[src/rtl/turn_timer_multi_pkg.sv]
// Shared types and helpers for the N-player turn timer.
package turn_timer_pkg;

  // Top-level control state of the turn timer.
  typedef enum logic [1:0] {
    IDLE   = 2'd0,
    RUN    = 2'd1,
    PAUSED = 2'd2
  } tt_state_t;

  // Index of the player after `cur` in a rotation of `n` players.
  // Explicit wrap, so player counts that are not a power of two rotate correctly.
  function automatic int unsigned next_player(input int unsigned cur,
                                              input int unsigned n);
    return (cur >= n - 1) ? 32'd0 : cur + 32'd1;
  endfunction

endpackage

[src/rtl/turn_timer_multi_tick_prescaler.sv]
// Divides clk down to a one-cycle tick every CLK_FREQ enabled cycles.
// The count holds while en is low, so a paused turn keeps its sub-second phase.
// clr takes priority over en.
module tick_prescaler #(
  parameter int CLK_FREQ = 50_000_000
) (
  input  logic clk,
  input  logic rst,
  input  logic en,
  input  logic clr,
  output logic tick
);

  localparam int            CW   = (CLK_FREQ > 1) ? $clog2(CLK_FREQ) : 1;
  localparam logic [CW-1:0] LAST = CW'(CLK_FREQ - 1);

  logic [CW-1:0] r_count;

  // The tick fires on the last phase of an enabled second.
  assign tick = en && (r_count == LAST);

  // Phase counter: clear, hold, or advance with wrap at the end of a second.
  // NOTE: sequential state uses non-blocking (<=) so every flop samples pre-edge values.
  always_ff @(posedge clk or posedge rst) begin
    if (rst) begin
      r_count <= '0;
    end else if (clr) begin
      r_count <= '0;
    end else if (en) begin
      if (r_count == LAST) r_count <= '0;
      else                 r_count <= r_count + 1'b1;
    end
  end

endmodule

[src/rtl/turn_timer_multi.sv]
// N-player turn timer: counts down a per-turn budget, rotates the active player
// on move completion or expiry, supports pause without losing the sub-second
// phase, and raises a warning flag and a one-cycle timeout strobe.
module turn_timer_multi
  import turn_timer_pkg::*;
#(
  parameter  int CLK_FREQ     = 50_000_000,
  parameter  int NUM_PLAYERS  = 2,
  parameter  int TURN_SECONDS = 10,
  parameter  int WARN_SECONDS = 3,
  localparam int PW           = $clog2(NUM_PLAYERS),
  localparam int SW           = $clog2(TURN_SECONDS + 1)
) (
  input  logic          clk,
  input  logic          rst,
  input  logic          start,
  input  logic          move_done,
  input  logic          pause,
  input  logic          abort,
  output logic [PW-1:0] active_player,
  output logic [SW-1:0] seconds_left,
  output logic          running,
  output logic          paused,
  output logic          warning,
  output logic          timeout_pulse,
  output logic [PW-1:0] timeout_player
);

  localparam logic [SW-1:0] SEC_FULL = SW'(TURN_SECONDS);
  localparam logic [SW-1:0] SEC_WARN = SW'(WARN_SECONDS);
  localparam logic [SW-1:0] SEC_ONE  = SW'(1);

  tt_state_t     r_state;
  tt_state_t     w_state_next;
  logic [PW-1:0] r_player;
  logic [SW-1:0] r_seconds;
  logic          r_timeout_pulse;
  logic [PW-1:0] r_timeout_player;

  logic          w_in_play;
  logic          w_start_ev;
  logic          w_abort_ev;
  logic          w_move_ev;
  logic          w_presc_en;
  logic          w_presc_clr;
  logic          w_tick;
  logic          w_expiry;
  logic          w_decrement;
  logic [PW-1:0] w_player_next;

  // Event decode, encoding abort > move_done > expiry tick > pause.
  assign w_in_play   = (r_state != IDLE);
  assign w_start_ev  = (r_state == IDLE) && start;
  assign w_abort_ev  = w_in_play && abort;
  assign w_move_ev   = w_in_play && move_done && !abort;

  // The prescaler only advances in RUN with pause low, so the edge that enters
  // PAUSED consumes no phase. Any turn restart realigns it to a fresh second.
  assign w_presc_en  = (r_state == RUN) && !pause;
  assign w_presc_clr = w_start_ev || w_abort_ev || w_move_ev;

  assign w_expiry    = w_tick && (r_seconds == SEC_ONE) && !w_abort_ev && !w_move_ev;
  assign w_decrement = w_tick && (r_seconds >  SEC_ONE) && !w_abort_ev && !w_move_ev;

  assign w_player_next = PW'(next_player(32'(r_player), NUM_PLAYERS));

  tick_prescaler #(
    .CLK_FREQ(CLK_FREQ)
  ) u_prescaler (
    .clk  (clk),
    .rst  (rst),
    .en   (w_presc_en),
    .clr  (w_presc_clr),
    .tick (w_tick)
  );

  // State register.
  always_ff @(posedge clk or posedge rst) begin
    if (rst) r_state <= IDLE;
    else     r_state <= w_state_next;
  end

  // Next-state logic; move_done never changes state on its own.
  // NOTE: the default assignment first keeps this block free of inferred latches.
  always_comb begin
    w_state_next = r_state;
    unique case (r_state)
      IDLE: begin
        if (start) w_state_next = RUN;
      end
      RUN: begin
        if (abort)      w_state_next = IDLE;
        else if (pause) w_state_next = PAUSED;
      end
      PAUSED: begin
        if (abort)       w_state_next = IDLE;
        else if (!pause) w_state_next = RUN;
      end
      default: w_state_next = IDLE;
    endcase
  end

  // Seconds counter and active player: load on start, clear on abort,
  // advance-and-reload on move_done or expiry, count down on a plain tick.
  always_ff @(posedge clk or posedge rst) begin
    if (rst) begin
      r_player  <= '0;
      r_seconds <= '0;
    end else if (w_start_ev) begin
      r_player  <= '0;
      r_seconds <= SEC_FULL;
    end else if (w_abort_ev) begin
      r_player  <= '0;
      r_seconds <= '0;
    end else if (w_move_ev || w_expiry) begin
      r_player  <= w_player_next;
      r_seconds <= SEC_FULL;
    end else if (w_decrement) begin
      r_seconds <= r_seconds - 1'b1;
    end
  end

  // Timeout strobe: one cycle wide, tagged with the player whose turn ran out.
  always_ff @(posedge clk or posedge rst) begin
    if (rst) begin
      r_timeout_pulse  <= 1'b0;
      r_timeout_player <= '0;
    end else begin
      r_timeout_pulse <= w_expiry;
      if (w_expiry) r_timeout_player <= r_player;
    end
  end

  // Outputs come straight from registers or simple decodes of them.
  assign active_player  = r_player;
  assign seconds_left   = r_seconds;
  assign running        = w_in_play;
  assign paused         = (r_state == PAUSED);
  assign warning        = w_in_play && (r_seconds <= SEC_WARN);
  assign timeout_pulse  = r_timeout_pulse;
  assign timeout_player = r_timeout_player;

endmodule
[config.mk]
export PLATFORM = ihp-sg13g2
export DESIGN_NAME = turn_timer_multi
export DESIGN_NICKNAME = d
export VERILOG_FILES = /design/src/rtl/turn_timer_multi_pkg.sv /design/src/rtl/turn_timer_multi_tick_prescaler.sv /design/src/rtl/turn_timer_multi.sv
export SDC_FILE = /design/constraint.sdc
export NUM_CORES = 1
export LEC_CHECK = 0
export ABC_AREA = 1
export BUFFER_PORTS_ARGS = -buffer_cell sg13g2_buf_2
export CORE_MARGIN = 25
export CORE_UTILIZATION = 45
export CTS_BUF_LIST = sg13g2_buf_2
export DETAILED_ROUTE_END_ITERATION = 7
export GPL_ROUTABILITY_DRIVEN = 1
export PLACE_DENSITY_LB_ADDON = 0.12
export SYNTH_ARGS = -nofsm -noshare
export SYNTH_HDL_FRONTEND = slang
export SYNTH_HIERARCHICAL = 1
export SYNTH_SLANG_ARGS = --single-unit
[constraint.sdc]
create_clock -name clk -period 2.5 [get_ports clk]
set_input_delay 0.75 -clock clk [delete_from_list [all_inputs] [get_ports clk]]
set_output_delay 0.75 -clock clk [all_outputs]
set_load 0.01 [all_outputs]
## After elaboration in Yosys (flattened, before gate mapping)

Cells that the tools add are included.

| storage, ports and cells | value |
|---|---|
| flip-flop bits (word level) | 35 |
| input port bits | 6 |
| output and inout port bits | 10 |
| logic and storage cells | 62 |

| cells by class | value |
|---|---|
| add/subtract/negate cells | 3 |
| order comparisons | 3 |
| equality and inequality tests | 7 |
| mux-type cells | 17 |
| reductions and logical operators | 26 |

Operator list:

| kind | count |
|---|---|
| 26-bit two-way mux | 3 |
| 26-bit by 1-bit adder with 26-bit output (second input constant) | 1 |
| 26-bit equality test (second input constant) | 1 |
| 4-bit two-way mux | 4 |
| 1-bit logical AND | 13 |
| 2-bit two-way mux | 5 |
| 3-bit inequality test (second input constant) | 2 |
| 2-bit case mux with 3 select lines | 1 |
| 4-bit by 1-bit equality test with 1-bit output (second input constant) | 1 |
| 4-bit by 1-bit greater-than comparator with 1-bit output (second input constant) | 1 |
| 4-bit by 2-bit <= comparator with 1-bit output (second input constant) | 1 |
| 1-bit logical NOT | 4 |
| 1-bit two-way mux | 4 |
| 2-bit nonzero test | 2 |
| 4-bit nonzero test | 1 |
| 4-bit by 1-bit subtractor with 4-bit output (second input constant) | 1 |
| 1-bit logical OR | 3 |
| 3-bit AND reduction | 1 |
| 3-bit nonzero test | 1 |
| 2-bit by 1-bit equality test with 1-bit output (second input constant) | 1 |
| 2-bit equality test (second input constant) | 1 |
| 2-bit logical NOT | 1 |
| 2-bit inequality test (second input constant) | 1 |
| 1-bit adder (second input constant) | 1 |
| 1-bit >= comparator (second input constant) | 1 |

## Longest topological paths before layout

Gate-level depths: netlist of the first run.

| depth | value |
|---|---|
| depth in word-level cells | 10 |
| mapped depth | 14 |
| depth with buffers taken out | 14 |

## Hierarchy

Netlist of the first run, hierarchy kept.

By module, submodules not included:

| module | instances | cells an instance | area each (um^2) | seq. area each (um^2) |
|---|---|---|---|---|
| tick_prescaler | 1 | 174 | 2471.1 | 1273.7 |
| turn_timer_multi | 1 | 78 | 1030.6 | 440.9 |

## Worst setup path after synthesis of the first run

Ideal clock, no wire load.

| timing path | value |
|---|---|
| path type | input port to flip-flop |
| from | input pause |
| to | register r_timeout_player (netlist: timeout_player) |
| data arrival time | 1636 ps |
| slack | 742 ps |
| cell stages on the path | 8 |
| path through | nor3_1 -> inv_1 -> nor2_1 -> nand2_1 -> inv_1 -> nand2_2 -> nor2_2 -> mux2_1 |

| between the ends | value |
|---|---|
| longest elaborated chain between the ends | 6 |

RTL lines:

| item | RTL line | RTL |
|---|---|---|
| start, declared | turn_timer_multi.sv:18 | `input logic pause,` |
| 1-bit logical NOT | n/a |  |
| 1-bit logical AND | turn_timer_multi.sv:59 | `assign w_presc_en = (r_state == RUN) && !pause;` |
| 1-bit logical AND | turn_timer_multi_tick_prescaler.sv:20 | `assign tick = en && (r_count == LAST);` |
| via w_tick | turn_timer_multi.sv:46 | `logic w_tick;` |
| 1-bit logical AND (3 in a row) | turn_timer_multi.sv:62 | `assign w_expiry = w_tick && (r_seconds == SEC_ONE) && !w_abort_ev && !w_move_ev;` |
| via w_expiry | turn_timer_multi.sv:47 | `logic w_expiry;` |
| end signal, assigned | turn_timer_multi.sv:130 | `if (w_expiry) r_timeout_player <= r_player;` |
| end, declared | turn_timer_multi.sv:38 | `logic [PW-1:0] r_timeout_player;` |

The timed path passes the listed nets, and every way through them passes these cells.
A chain may end at the register's enable or synchronous reset.

## Worst setup path after layout of the first run

| timing path | value |
|---|---|
| from | input pause |
| to | register u_prescaler.r_count[11] |

| between the ends | value |
|---|---|
| longest elaborated chain between the ends | 3 |

RTL lines:

| item | RTL line | RTL |
|---|---|---|
| 1-bit logical NOT | n/a |  |
| 1-bit logical AND | turn_timer_multi.sv:59 |  |
| via w_presc_en | turn_timer_multi.sv:44 | `logic w_presc_en;` |
| 2-bit nonzero test (no source line) | n/a |  |
| end signal, assigned | turn_timer_multi_tick_prescaler.sv:31 | `else r_count <= r_count + 1'b1;` |
| end, declared | turn_timer_multi_tick_prescaler.sv:17 | `logic [CW-1:0] r_count;` |

The timed path passes the listed nets, and every way through them passes these cells.

==> out/results.ini, run 1 <==
[status]
run_status = finished clean

[timing]
hold-worst-slack_ns = 0.2993
rsz0062_at_grt = false
hold_violations = 0
fin_ws_ns = 0.6694
report.final.slew_viol_count = 0
final.min_clock_period_ns = 1.831
max_clock_freq_mhz = 546.3
period_share_pct = 73.22
drv_fanout = 0
setup_violations = 0
clock_skew_ns = 0.007526
slew_headroom_pct = 89.35
setup-tns-final_ns = 0
worst_pin_slew_ns = 0.2671

[clock_tree]
cts-root-buf = buf_2
cts_buffers = 9
clk_pin_slew_ns = 0.06
cts_max_level = 3
post-cts-setup-buffers = 0
clk_latency_ns = 0.25
cts_tree = done
cts_buffer_depth = 2
clkSinkCount = 35
holdBufCountCts = 0
ctsResizeCount = 0

[power]
switching_share_pct = 27.14
p_sw_mw = 0.3772
clkPwrFrac_pct = 14.7
combPwrFrac_pct = 23.3
p_leak_nw = 225.4
p_total_mw = 1.390
power.density_nw_per_um2 = 367.9
power_frac_seq_pct = 62.0
ir_worst_vdd_mv = 5.493
p_int_mw = 1.012

[hold_path]
worstHoldStart = u_prescaler/r_count[23]
hold_end = u_prescaler/r_count[23]
hold_depth = 2
hold_class = register to register

[placement]
gp_congestion = 0.4965
dpl-instance-area_um2 = 3669
hpwl_mm = 4.402
portBuffers = 15
dp.cells = 272
dp_slack_ns = 0.4046

[setup_path]
required_ns = 2.62
critPathSlowestCell = nor3_1
critPathMaxStageDelay_ns = 0.23
end_kind = register
crit_path_start_kind = input pin
crit_chain = buf_2, nor3_1, inv_1, nor2_1, nand2_1, nor3_1, inv_1, nor2_1, inv_1, a21oi_1
crit_type = input pin to register
crit_fanout = 7
r2r_start = u_prescaler/r_count[21]
crit_top_cell = inv_1
r2r_cells = 14
critical-path-top-delay-family = simple AND/OR/NAND/NOR gates
worstReg2RegEnd = seconds_left[1]
critPathBufInv = 4
cp.depth = 10
cp.arrival_ns = 1.95
worst-r2r-setup-slack_ns = 0.90

[die]
ios = 16
die_w_um = 138.2
core_area_um2 = 7265
rows = 22
initial_core_util_pct = 48.20
tapCellCount = 0
dieHeight_um = 138.2
dieArea_um2 = 19100

[grt]
grt_pass1_vias = 1656
grt_overflow = 0
grt_pass1_wl_mm = 9.482
grt_max_degree = 9
grt.total_usage_pct = 4.343
antenna_found_initial = 0

[final_layout]
layout-drive-gt1-share_pct = 15.38
fin_area_um2 = 3778
post-route-util_pct = 52.00
fillers = 449
final_cell_count_no_fill = 286
antenna_cells = 0
area_delta_synth_final_pct = 7.876
layout.nets = 289

[logic_synthesis]
yosysWarnings = 4
ys_ff_latch = 35
netlist_instances = 252
synthesis.area_um2 = 3502
synth_seq_area_share_pct = 48.96
syn-mean-instance-area_um2 = 13.90
syn-num-nets = 258
synth_cell_types = 26

[route]
vias_per_cell = 5.776
drtIter0Drc = 127
dr_total_vias = 1652
wl_metal4_um = 234
dr_wl_metal3_mm = 2.581
dr.pass1.iters = 4
wire_per_inst_um = 20.06
top_signal_layer_used = Metal4
wl_metal2_mm = 2.921
drc_errors = 0
wl_mm = 5.737
detail-route-antenna-nets = 0

[flow_run]
maxCapViolations = 0

-- worst max-delay path by stage --
| stage | startpoint | end | slack (ns) |
|---|---|---|---|
| after floorplan | pause | timeout_player | 0.74 |
| final | pause | u_prescaler/r_count[11] | 0.67 |
| after detailed placement | pause | u_prescaler/r_count[11] | 0.40 |
| after global routing | pause | u_prescaler/r_count[11] | 0.49 |
| after CTS | pause | u_prescaler/r_count[11] | 0.65 |
| after global placement | pause | u_prescaler/r_count[11] | 0.47 |
-- metal layers --
layer,vias up,global-route usage (%)
Metal5,-,0
Metal4,0,0
Metal3,25,6.754
Metal2,725,11.10
Metal1,902,-
-- worst reg2reg max path: stages, from the launching register on --
cell and delay [ns]:
dfrbpq_1 0.20, inv_1 0.06, nor3_1 0.11, inv_1 0.07, nor4_1 0.17, nand4_1 0.20, nor2_1 0.18, nand2_1 0.09
inv_1 0.06, nand2_2 0.10, nand2_2 0.07, nand2_2 0.06, nand2_1 0.04, nand2_1 0.05, nand2_1 0.03
-- layout make-up --
class / instances / area [um2] / area share, %
clock inverters: 5 / 27.22 / 0.7205
multi-input cells: 166 / 1499 / 39.67
inverters: 49 / 266.7 / 7.061
clock buffers: 9 / 81.65 / 2.161
flip-flops and latches: 35 / 1715 / 45.39
repair buffers: 22 / 188.7 / 4.995
-- synthesized netlist by cell type --
cell type / instances / area share, %
a21oi_1: 12 / 3.1
a21oi_2: 1 / 0.41
a22oi_1: 2 / 0.62
and2_1: 2 / 0.52
and3_1: 1 / 0.36
buf_1: 1 / 0.21
buf_4: 1 / 0.41
dfrbpq_1: 35 / 49
inv_1: 49 / 7.6
mux2_1: 1 / 0.52
nand2_1: 40 / 8.3
nand2_2: 6 / 1.9
nand2b_1: 1 / 0.26
nand3_1: 17 / 4.4
nand3b_1: 1 / 0.36
nand4_1: 7 / 2.2
nor2_1: 21 / 4.4
nor2_2: 7 / 2.2
nor2b_1: 5 / 1.3
nor2b_2: 1 / 0.36
nor3_1: 14 / 3.6
nor3_2: 4 / 1.9
nor4_1: 2 / 0.62
o21ai_1: 19 / 4.9
or2_1: 1 / 0.26
xnor2_1: 1 / 0.41
-- placed cells by master, fill, tap and decap left out --
cell type   n
buf_1       6
xnor2_1     1
mux2_1      1
nand2b_1    1
nor2_1     21
inv_1      54
a22oi_1     2
and2_1      2
dfrbpq_1   35
nand3_1    17
nand2_2     6
or2_1       1
nor2_2      7
nor4_1      2
nor3_2      4
and3_1      1
buf_2      25
nor2b_1     5
nor2b_2     1
o21ai_1    19
nand2_1    40
nand4_1     7
a21oi_2     1
a21oi_1    12
nor3_1     14
nand3b_1    1
-- cell families (layout without fill, tap and decap cells) --
| logic type | Yosys count | in the layout | synth area share [%] |
|---|---|---|---|
| AOI/OAI and AO/OA | 34 | 34 | 9.065 |
| DFF | 35 | 35 | 48.96 |
| buffers and inverters | 51 | 85 | 8.239 |
| muxes | 1 | 1 | 0.5181 |
| and+or+nand+nor | 130 | 130 | 32.80 |
| xor gates and xnor gates | 1 | 1 | 0.4145 |
-- power by group through the flow --
stage               registers, mW  clock network, mW  logic, mW
floorplan                   0.869                  0      0.224
global placement            0.874                  0      0.323
detailed placement          0.876                  0      0.329
CTS                         0.862              0.212      0.330
global route                0.866              0.237      0.369
finish                      0.862              0.204      0.324
-- sequential cells by signal, indices dropped and copies added (netlist names) --
name	count
active_player	1
seconds_left	4
timeout_pulse	1
r_state	2
timeout_player	1
u_prescaler/r_count	26
Note: power is estimated with default switching activity, not from simulation.
==> run 2: changes to the inputs <==
clock period = 1.6 ns   (was 2.5 ns; I/O delays follow)
==> run 2 against run 1 <==
  * Largest cell class unchanged
  * Critical path depth up 4
  * Core utilization up 2.0 points
  * Clock-buffer cell count unchanged
  * Register-to-register slack worse by 0.77 ns
  * Global-route usage down 0.077 points
  * Clock power up 56%
  * Combinational power up 62%
  * Non-clock buffer count up 17
  * Sequential power up 57%
  * Design area up 3.9%
  * Setup slack worse by 0.54 ns
  * Critical endpoint is now seconds_left[1]
==> out/results.ini, run 2 (synthesized netlist as in run 1, its figures left out) <==
[clock_tree]
clk_pin_slew_ns = 0.06
cts_buffers = 9
cts_tree = done
cts-root-buf = buf_2
clk_latency_ns = 0.25
cts_buffer_depth = 2
clkSinkCount = 35
cts_max_level = 3
holdBufCountCts = 0

[die]
core_area_um2 = 7265
dieHeight_um = 138.2
tapCellCount = 0
rows = 22
dieArea_um2 = 19100
initial_core_util_pct = 48.20
die_w_um = 138.2
ios = 16

[setup_path]
end_kind = register
crit_path_start_kind = register
r2r_start = u_prescaler/r_count[21]
critical-path-top-delay-family = simple AND/OR/NAND/NOR gates
crit_chain = inv_1, nor3_2, inv_2, nor4_2, nand4_1, nor2_2, nand2_1, inv_2, nand2_2, nand2_2, nand2_2, nand2_1, nand2_1, nand2_1
critPathSlowestCell = nand4_1
cp.arrival_ns = 1.60
crit_type = register to register
startpoint = u_prescaler/r_count[21]
crit_top_cell = nand2_1
critPathBufInv = 3
crit_fanout = 4
required_ns = 1.73
critPathMaxStageDelay_ns = 0.23

[route]
dr_total_vias = 1685
drc_errors = 0
dr.pass1.iters = 4
wire_per_inst_um = 19.00
drtIter0Drc = 88
wl_mm = 5.758
vias_per_cell = 5.561
detail-route-antenna-nets = 0

[final_layout]
final_common_cell = inv_1
fillers = 435
area_delta_synth_final_pct = 12.12
layout-drive-gt1-share_pct = 16.17
seqCellArea_um2 = 1716
regMostFlops = u_prescaler/r_count
fin_area_um2 = 3926
largest_reg_flops = 26
multi_input_area_um2 = 1520
layout.nets = 306
final_cell_count_no_fill = 303
final_cell_mix = inv_1 (52), nand2_1 (40), dfrbpq_1 (34), buf_2 (24), buf_1 (24)
antenna_cells = 0

[power]
clkPwrFrac_pct = 14.5
power_frac_seq_pct = 61.5
p_int_mw = 1.599
switching_share_pct = 26.91
p_leak_nw = 217.7
ir_worst_vdd_mv = 12.02
combPwrFrac_pct = 24.0
power.density_nw_per_um2 = 557.3
p_sw_mw = 0.5887

[timing]
setup_violations = 0
report.final.slew_viol_count = 0
slew_headroom_pct = 90.67
period_share_pct = 91.79
max_clock_freq_mhz = 680.9
hold_violations = 0
fin_ws_ns = 0.1314
worst_pin_slew_ns = 0.2340
final.min_clock_period_ns = 1.469
clock_skew_ns = 0.01116
drv_fanout = 0

[hold_path]
worstHoldStart = u_prescaler/r_count[23]
hold_class = register to register

[flow_run]
maxCapViolations = 0

[placement]
portBuffers = 15
hpwl_mm = 4.562
dp.cells = 284
dpl-instance-area_um2 = 3754
dp_slack_ns = 0.006807
gp_congestion = 0.4945

[grt]
grt.total_usage_pct = 4.266
grt_pass1_vias = 1684
grt_overflow = 0
antenna_found_initial = 0
grt_max_degree = 9
grt_pass1_wl_mm = 9.468

[status]
run_status = finished clean

run 2: layer usage:
metal	track usage (%)	vias up	wire length (um)
Metal3	7.027	16	2619
Metal4	0	0	57
Metal5	0	-	0
Metal1	-	935	-
Metal2	10.39	734	3080
run 2: final cells by class:
class,instances,share of cell area [%]
Multi-Input combinational cell,166,38.72
Timing Repair Buffer,39,7.902
Sequential cell,35,43.72
Clock inverter,5,0.6932
Clock buffer,9,2.079
Inverter,49,6.885
run 2: worst register-to-register path: stages, from the launching register on:
cell      delay (ns)
dfrbpq_2        0.21
inv_1           0.06
nor3_2          0.10
inv_2           0.05
nor4_2          0.13
nand4_1         0.23
nor2_2          0.12
nand2_1         0.08
inv_2           0.04
nand2_2         0.08
nand2_2         0.07
nand2_2         0.06
nand2_1         0.04
nand2_1         0.05
nand2_1         0.03
run 2: what timing repair did:
item	4_1_cts	5_1_grt
setup buffers	0	5
resized for setup	0	6
setup endpoints to repair	0	5
run 2: path summary, 6_finish.rpt:
path | to | slack, ns | depth (start not counted)
min in group asynchronous | r_state[1] | 0.45 | 2
max reg2reg | seconds_left[1] | 0.13 | 14
max | seconds_left[1] | 0.13 | 14
min reg2reg | u_prescaler/r_count[23] | 0.30 | 2
min | u_prescaler/r_count[23] | 0.30 | 2
max in group asynchronous | u_prescaler/r_count[5] | 0.70 | 3
run 2: through the flow:
stage          setup TNS (ns)  hold WS (ns)  utilization [%]  power, mW
2_1_floorplan               0        0.2714                -      1.707
3_3_place_gp                0        0.2848            51.67      1.888
3_5_place_dp                0        0.2887            51.67      1.897
4_1_cts                     0        0.3047            53.17      2.205
5_1_grt              -0.02080        0.3147            54.05      2.319
6_report                    0        0.3045            54.05      2.188
run 2: power by group through the flow:
stage	Sequential (mW)	Clock (mW)	Combinational [mW]
floorplan	1.36	0	0.350
global placement	1.36	0	0.524
detailed placement	1.37	0	0.528
CTS	1.35	0.328	0.529
global route	1.36	0.359	0.604
finish	1.35	0.318	0.524
==> run 3: changes to the inputs <==
CTS_BUF_LIST = unset   (was sg13g2_buf_2)
==> run 3 against run 2 <==
  * Power increased by 5.0%
  * Non-clock buffer count unchanged
  * Global-route usage about the same
  * Clock-buffer cell count unchanged
  * Sequential power about the same
  * Cell count unchanged
  * Highest routed layer unchanged
==> out/results.ini, run 3 (synthesized netlist as in run 1, its figures left out) <==
[setup_path]
required_ns = 1.70
critical-path-top-delay-family = simple AND/OR/NAND/NOR gates
crit_chain = inv_1, nor3_2, inv_1, nor4_2, nand4_1, nor2_2, nand2_1, inv_1, nand2_2, nand2_2, nand2_2, nand2_1, nand2_1, nand2_1
critPathSlowestCell = nand4_1
critPathMaxStageDelay_ns = 0.24
critPathBufInv = 3
crit_top_cell = nand2_1
crit_path_start_kind = register
crit_fanout = 4
cp.arrival_ns = 1.59
crit_type = register to register
end_kind = register

[power]
switching_share_pct = 25.99
combPwrFrac_pct = 22.8
clkPwrFrac_pct = 18.3
power.density_nw_per_um2 = 578.4
p_sw_mw = 0.5973
p_int_mw = 1.701
ir_worst_vdd_mv = 11.37
power_frac_seq_pct = 58.9
p_leak_nw = 215.1

[final_layout]
final_cell_mix = inv_1 (53), nand2_1 (40), dfrbpq_1 (34), buf_1 (24), nor2_1 (20)
largest_reg_flops = 26
post-route-util_pct = 54.70
final_common_cell = inv_1
antenna_cells = 0
regMostFlops = u_prescaler/r_count
fin_area_um2 = 3974
area_delta_synth_final_pct = 13.47
layout-drive-gt1-share_pct = 15.84
fillers = 437
layout.nets = 306
final_cell_count_no_fill = 303

[die]
core_area_um2 = 7265
initial_core_util_pct = 48.20
tapCellCount = 0
rows = 22
ios = 16
die_w_um = 138.2
dieArea_um2 = 19100
dieHeight_um = 138.2

[route]
detail-route-antenna-nets = 0
wire_per_inst_um = 18.99
wl_metal2_mm = 3.069
drtIter0Drc = 82
wl_metal4_um = 63
dr_total_vias = 1688
dr.pass1.iters = 4
wl_mm = 5.755
vias_per_cell = 5.571
dr_wl_metal3_mm = 2.622
drc_errors = 0

[clock_tree]
cts-root-buf = buf_4
clk_pin_slew_ns = 0.04
clkSinkCount = 35
cts_buffer_depth = 2
cts_max_level = 3
clk_latency_ns = 0.22
cts_tree = done
cts_buffers = 9

[timing]
report.final.slew_viol_count = 0
worst_pin_slew_ns = 0.2336
setup-tns-final_ns = 0
period_share_pct = 93.12
slew_headroom_pct = 90.68
clock_skew_ns = 0.007474
hold_violations = 0
setup_violations = 0
fin_ws_ns = 0.1102
max_clock_freq_mhz = 671.2
final.min_clock_period_ns = 1.490
drv_fanout = 0

[flow_run]
maxCapViolations = 0

[placement]
dpl-instance-area_um2 = 3754
dp_slack_ns = 0.006807
gp_congestion = 0.4945
hpwl_mm = 4.562
dp.cells = 284
portBuffers = 15

[grt]
grt_max_degree = 9
antenna_found_initial = 0
grt_overflow = 0
grt_pass1_vias = 1684
grt.total_usage_pct = 4.281
use_metal4_pct = 0
grt.busiest_layer = Metal2
metal2_usage_pct = 10.25
grt_pass1_wl_mm = 9.468
grtUsagemetal3_pct = 7.191

[hold_path]
hold_class = register to register

[status]
run_status = finished clean

## run 3: what timing repair did
action                                  in CTS  in global routing
hold buffers                                 0                  0
setup buffers                                0                  5
resized for setup                            0                  5
endpoints found under the setup margin       0                  5
## run 3: power by group through the flow
stage	combinational (mW)	sequential (mW)	clock, mW
2_1_floorplan	0.350	1.36	0
3_3_place_gp	0.524	1.36	0
3_5_place_dp	0.528	1.37	0
4_1_cts	0.529	1.35	0.434
5_1_grt	0.604	1.36	0.465
6_report	0.524	1.35	0.421
## run 3: worst min-delay path, cell delays in order, from the launching register on
cell      delay (ns)
dfrbpq_1        0.18
nand2_1         0.04
nand2_1         0.05
## run 3: cell type report
type	count	area (um2)	share of cell area, %
clock buffers	9	130.6	3.288
multi-input cells	166	1520	38.26
clock inverters	5	27.22	0.6849
repair buffers	39	310.3	7.808
flip-flops and latches	35	1716	43.20
inverters	49	268.5	6.758
## run 3: metrics by stage
step / total power, mW / hold slack, ns
after floorplan: 1.707 / 0.2714
after global placement: 1.888 / 0.2848
after detailed placement: 1.897 / 0.2887
after CTS: 2.317 / 0.3007
after global routing: 2.433 / 0.3095
final: 2.298 / 0.3005
## run 3: layer usage
layer / up-vias / part of all wire (%)
Metal1: 940 / -
Metal2: 737 / 53
Metal3: 11 / 46
Metal4: 0 / 1.1
Metal5: - / 0
## run 3: path summary, 6_finish.rpt
kind                                          from                      end  slack [ns]  depth (start not counted)
min reg2reg                u_prescaler/r_count[23]  u_prescaler/r_count[23]        0.30                          2
max reg2reg                u_prescaler/r_count[22]          seconds_left[1]        0.11                         14
min                        u_prescaler/r_count[23]  u_prescaler/r_count[23]        0.30                          2
min in group asynchronous                      rst               r_state[1]        0.47                          2
max                        u_prescaler/r_count[22]          seconds_left[1]        0.11                         14
max in group asynchronous                      rst   u_prescaler/r_count[5]        0.67                          3
